$ cat config.mk
export PLATFORM = ihp-sg13g2
export DESIGN_NAME = run_length_detector
export DESIGN_NICKNAME = d
export VERILOG_FILES = /design/src/rtl/run_length_detector.sv
export SDC_FILE = /design/constraint.sdc
export NUM_CORES = 1
export LEC_CHECK = 0
export ABC_AREA = 0
export BUFFER_PORTS_ARGS = -buffer_cell sg13g2_buf_4
export CAP_MARGIN = 10
export CORE_MARGIN = 17
export CORE_UTILIZATION = 60
export DETAILED_ROUTE_END_ITERATION = 10
export PLACE_DENSITY_LB_ADDON = 0.08
export SETUP_SLACK_MARGIN = 0.2
export SYNTH_ARGS = -nofsm -noshare
export SYNTH_HDL_FRONTEND = slang
export SYNTH_SLANG_ARGS = --single-unit
$ cat constraint.sdc
create_clock -name clk -period 4.95 [get_ports clk]
set_clock_uncertainty 0.1 [all_clocks]
set_input_delay 0.7425 -clock clk [delete_from_list [all_inputs] [get_ports clk]]
set_output_delay 0.7425 -clock clk [all_outputs]
set_load 0.03 [all_outputs]
$ cat src/rtl/run_length_detector.sv
// Run-length detector: flags runs of run_len equal samples on serial input w,
// with polarity selection, overlap/restart modes, sample enable and a hit counter.
module run_length_detector #(
  parameter int RUN_W = 4,
  parameter int HIT_W = 16
) (
  input  logic             clk,
  input  logic             rst_n,
  input  logic             en,
  input  logic             w,
  input  logic [RUN_W-1:0] run_len,
  input  logic [1:0]       mode,
  input  logic             overlap,
  input  logic             clr_cnt,
  output logic             z,
  output logic             z_bit,
  output logic [RUN_W-1:0] run_cnt,
  output logic [HIT_W-1:0] hit_cnt
);

  localparam logic [1:0] IDLE = 2'd0;
  localparam logic [1:0] RUN0 = 2'd1;
  localparam logic [1:0] RUN1 = 2'd2;

  localparam logic [RUN_W-1:0] CNT_MAX = {RUN_W{1'b1}};
  localparam logic [HIT_W-1:0] HIT_MAX = {HIT_W{1'b1}};

  logic [1:0]       state, state_nxt;
  logic [RUN_W-1:0] cnt_inc, cnt_nxt, thr;
  logic             same_run, pol_en, hit;

  // NOTE: every signal assigned here gets a default first so no latch is inferred.
  always_comb begin
    state_nxt = state;
    cnt_nxt   = run_cnt;
    cnt_inc   = '0;
    same_run  = 1'b0;
    pol_en    = 1'b0;
    hit       = 1'b0;
    thr       = (run_len == '0) ? RUN_W'(1) : run_len;

    same_run = (state == RUN0 && !w) || (state == RUN1 && w);
    if (!same_run)
      cnt_inc = RUN_W'(1);
    else if (run_cnt == CNT_MAX)
      cnt_inc = CNT_MAX;
    else
      cnt_inc = run_cnt + RUN_W'(1);

    pol_en = w ? mode[1] : mode[0];

    if (en) begin
      state_nxt = w ? RUN1 : RUN0;
      hit       = pol_en && (overlap ? (cnt_inc >= thr) : (cnt_inc == thr));
      // Restart mode: a completed run starts over, polarity is kept.
      cnt_nxt   = (hit && !overlap) ? '0 : cnt_inc;
    end
  end

  // NOTE: sequential state uses non-blocking assignments so all registers
  // update together from the values present before the edge.
  always_ff @(posedge clk) begin
    if (!rst_n) begin
      state   <= IDLE;
      run_cnt <= '0;
      z       <= 1'b0;
      z_bit   <= 1'b0;
      hit_cnt <= '0;
    end else begin
      state   <= state_nxt;
      run_cnt <= cnt_nxt;
      z       <= hit;
      if (hit)
        z_bit <= w;
      if (clr_cnt)
        hit_cnt <= '0;
      else if (hit && hit_cnt != HIT_MAX)
        hit_cnt <= hit_cnt + HIT_W'(1);
    end
  end

endmodule

==> impl_metrics.tcl <==
set metrics [dict create \
    wl_per_cell_um 20.34 \
    place.gp.congestion 0.4779 \
    ctsResizeCount 0 \
    max_freq_mhz 405.9 \
    hold_buffers 0 \
    die_y_um 103.2 \
    cts_setup_buffers 0 \
    cts_buffer_depth 2 \
    synthCells 195 \
    hold_ws_ps 238.2 \
    diodes 0 \
    post-place-ws_ps 2329 \
    grt_pass1_vias 1485 \
    io_pins 34 \
    drt_pass1_iterations 4 \
    critPathCaptureType "flip-flop" \
    via_per_inst 5.934 \
    cap_violations 0 \
    rsz0062_at_grt "no" \
    clk_pin_slew_ps 70 \
    die_area_mm2 0.01064 \
    drv_slew 0 \
    hold_viol_final 0 \
    synth.mux.area_fraction_pct 4.425 \
    p_clk_share_pct 17.0 \
    synth-xor-area-share_pct 1.011 \
    num_tap_cells 0 \
    synth_comb_area_leader "simple AND/OR/NAND/NOR gates" \
    std_cell_rows 17 \
    fin_setup_tns_ps 0 \
    crit_type "in2reg" \
    p_leak_nw 78.69 \
    dieWidth_um 103.2 \
    synth_cell_types 30 \
    vias 1525 \
    synth-compound-area-share_pct 16.69 \
    grtUsageTotal_pct 7.353 \
    r2r_start "run_cnt[1]$_SDFFE_PN0P_" \
    cts.sinks 24 \
    min-delay-start "z_bit$_SDFFE_PN0P_" \
    synthSimpleGateAreaFrac_pct 28.70 \
    required_ps 4930 \
    cts_buffers 5 \
    p_sw_uw 56.62 \
    period_minus_slack_ps 2464 \
    dp_hpwl_mm 4.260 \
    postLayoutCoreUtil_pct 79.10 \
    synth-seq-cells 24 \
    htree_num_levels 2 \
    status "finished, final reports clean" \
    drc 0 \
    drt-initial-drc-count 86 \
    grt_pass1_wl_mm 8.848 \
    port_buffers 33 \
    drv_fanout 0 \
    synth_top_area_share_pct 40.96 \
    final.period_utilization_pct 49.77 \
    wl_mm 5.227 \
    globalRouteOverflowTotal 0 \
    total_power_uw 349.8 \
    crit_path_start "w" \
    synth_most_common_cell "dfrbpq_1" \
    synth_flop_cell "dfrbpq_1" \
    ys_seq_area_share_pct 40.96 \
    core-area_mm2 0.004411 \
    p_int_uw 293.1 \
    startpoint_type "input port" \
    synth.area.top_cells "dfrbpq_1 41%, nand3_1 5.7%, nor2_1 5.6%, a21oi_1 4.7%, a21o_1 4.4%" \
    tritoncts "done" \
    setup_ws_ps 2486 \
    synth_area_mm2 0.002870 \
    cts-root-buf "buf_2" \
    cp_max_fo 8 \
    antenna_found_initial 0 \
    power_frac_comb_pct 7.8 \
    postSynthAreaPerCell_um2 14.72 \
    setup_viol 0 \
    pwr-share-seq_pct 75.2 \
    yosysTopAreaCell "dfrbpq_1" \
    max_slew_margin_pct 85.68 \
    tightest_slew_ps 358.9 \
    synth_common_cells "24 x dfrbpq_1, 22 x nor2_1, 18 x inv_1, 18 x nand3_1, 15 x a21oi_1" \
    fillers 188 \
    start_util_pct 65.08 \
    drive_gt1_share_pct 17.51 \
    power_density_mw_per_mm2 100.2 \
    p_sw_share_pct 16.19 \
    grt_max_degree 9 \
    clock_latency_ps 200 \
    drtAntennaViolNets 0 \
    yosys_warnings 1 \
    hold_path_class "reg2reg" \
    crit_arrival_ps 2440 \
    finalNetCount 271 \
    vdd_drop_max_mv 1.215 \
    synthToLayoutAreaGrowth_pct 21.55 \
]
## power groups by stage
stage	clock network [mW]	logic [mW]	registers (mW)
floorplan	0	0.0149	0.269
global placement	0	0.0256	0.268
detailed placement	0	0.0265	0.268
CTS	0.0627	0.0266	0.263
global route	0.0702	0.0304	0.262
finish	0.0594	0.0273	0.263
## area by class of cell
type	instances	area [µm²]	area share, %
multi-input combinational	145	1459	41.81
sequential	24	1176	33.70
timing repair buffer	41	537.1	15.39
tie	24	174.2	4.992
inverter	18	97.98	2.808
clock buffer	5	45.36	1.300
## through the flow
step / instances / area, µm²
after floorplan: 218 / 3037
after global placement: 252 / 3444
after detailed placement: 252 / 3444
after CTS: 257 / 3489
after global routing: 257 / 3489
final: 257 / 3489
## cell families after synthesis
group	Yosys count
and+or+nand+nor	93
other	1
muxes	7
AOI/OAI and AO/OA	43
DFF	24
xor gates and xnor gates	2
buffers and inverters	25
## registers in the layout, indices dropped and copies added (netlist names)
name and count:
hit_cnt 16, run_cnt 4, state 2, z 1, z_bit 1
## critical path: stages
cell and delay (ps):
buf_4 80, nor2b_1 100, a22oi_1 140, nor3_1 150, a221oi_1 130, or2_1 150
a221oi_1 330, buf_1 220, buf_1 180, nand3_1 130, a21oi_2 80
## final timing paths
check,endpoint,cells past startpoint,slack [ps]
hold / removal,z_bit$_SDFFE_PN0P_,2,240
setup reg to reg,hit_cnt[3]$_SDFFE_PP0P_,10,2840
hold reg to reg,z_bit$_SDFFE_PN0P_,2,240
setup / recovery,hit_cnt[3]$_SDFFE_PP0P_,11,2490
## routing by layer
| layer | vias up | wire length [µm] | global-route usage, % |
|---|---|---|---|
| Metal2 | 660 | 2812 | 19.76 |
| Metal3 | 74 | 2121 | 10.70 |
| Metal1 | 789 | - | - |
| Metal4 | 2 | 288 | 0.1830 |
| Metal5 | - | 3 | 0 |
## cells in the final DEF, fill, tap and decap left out, drive strengths merged
master  count
xnor2       2
nor4        1
nor2b       2
inv        18
a21o       10
or2         4
nor3        5
buf        46
nand4       4
a221oi      5
mux2        7
nand3      18
nor2       22
or4         1
nand2b      5
nand2      11
a22oi       2
a21oi      19
and2       16
and4        3
dfrbpq     24
or3         1
o21ai       7
tiehi      24
Power figures use the tool's default switching activity.
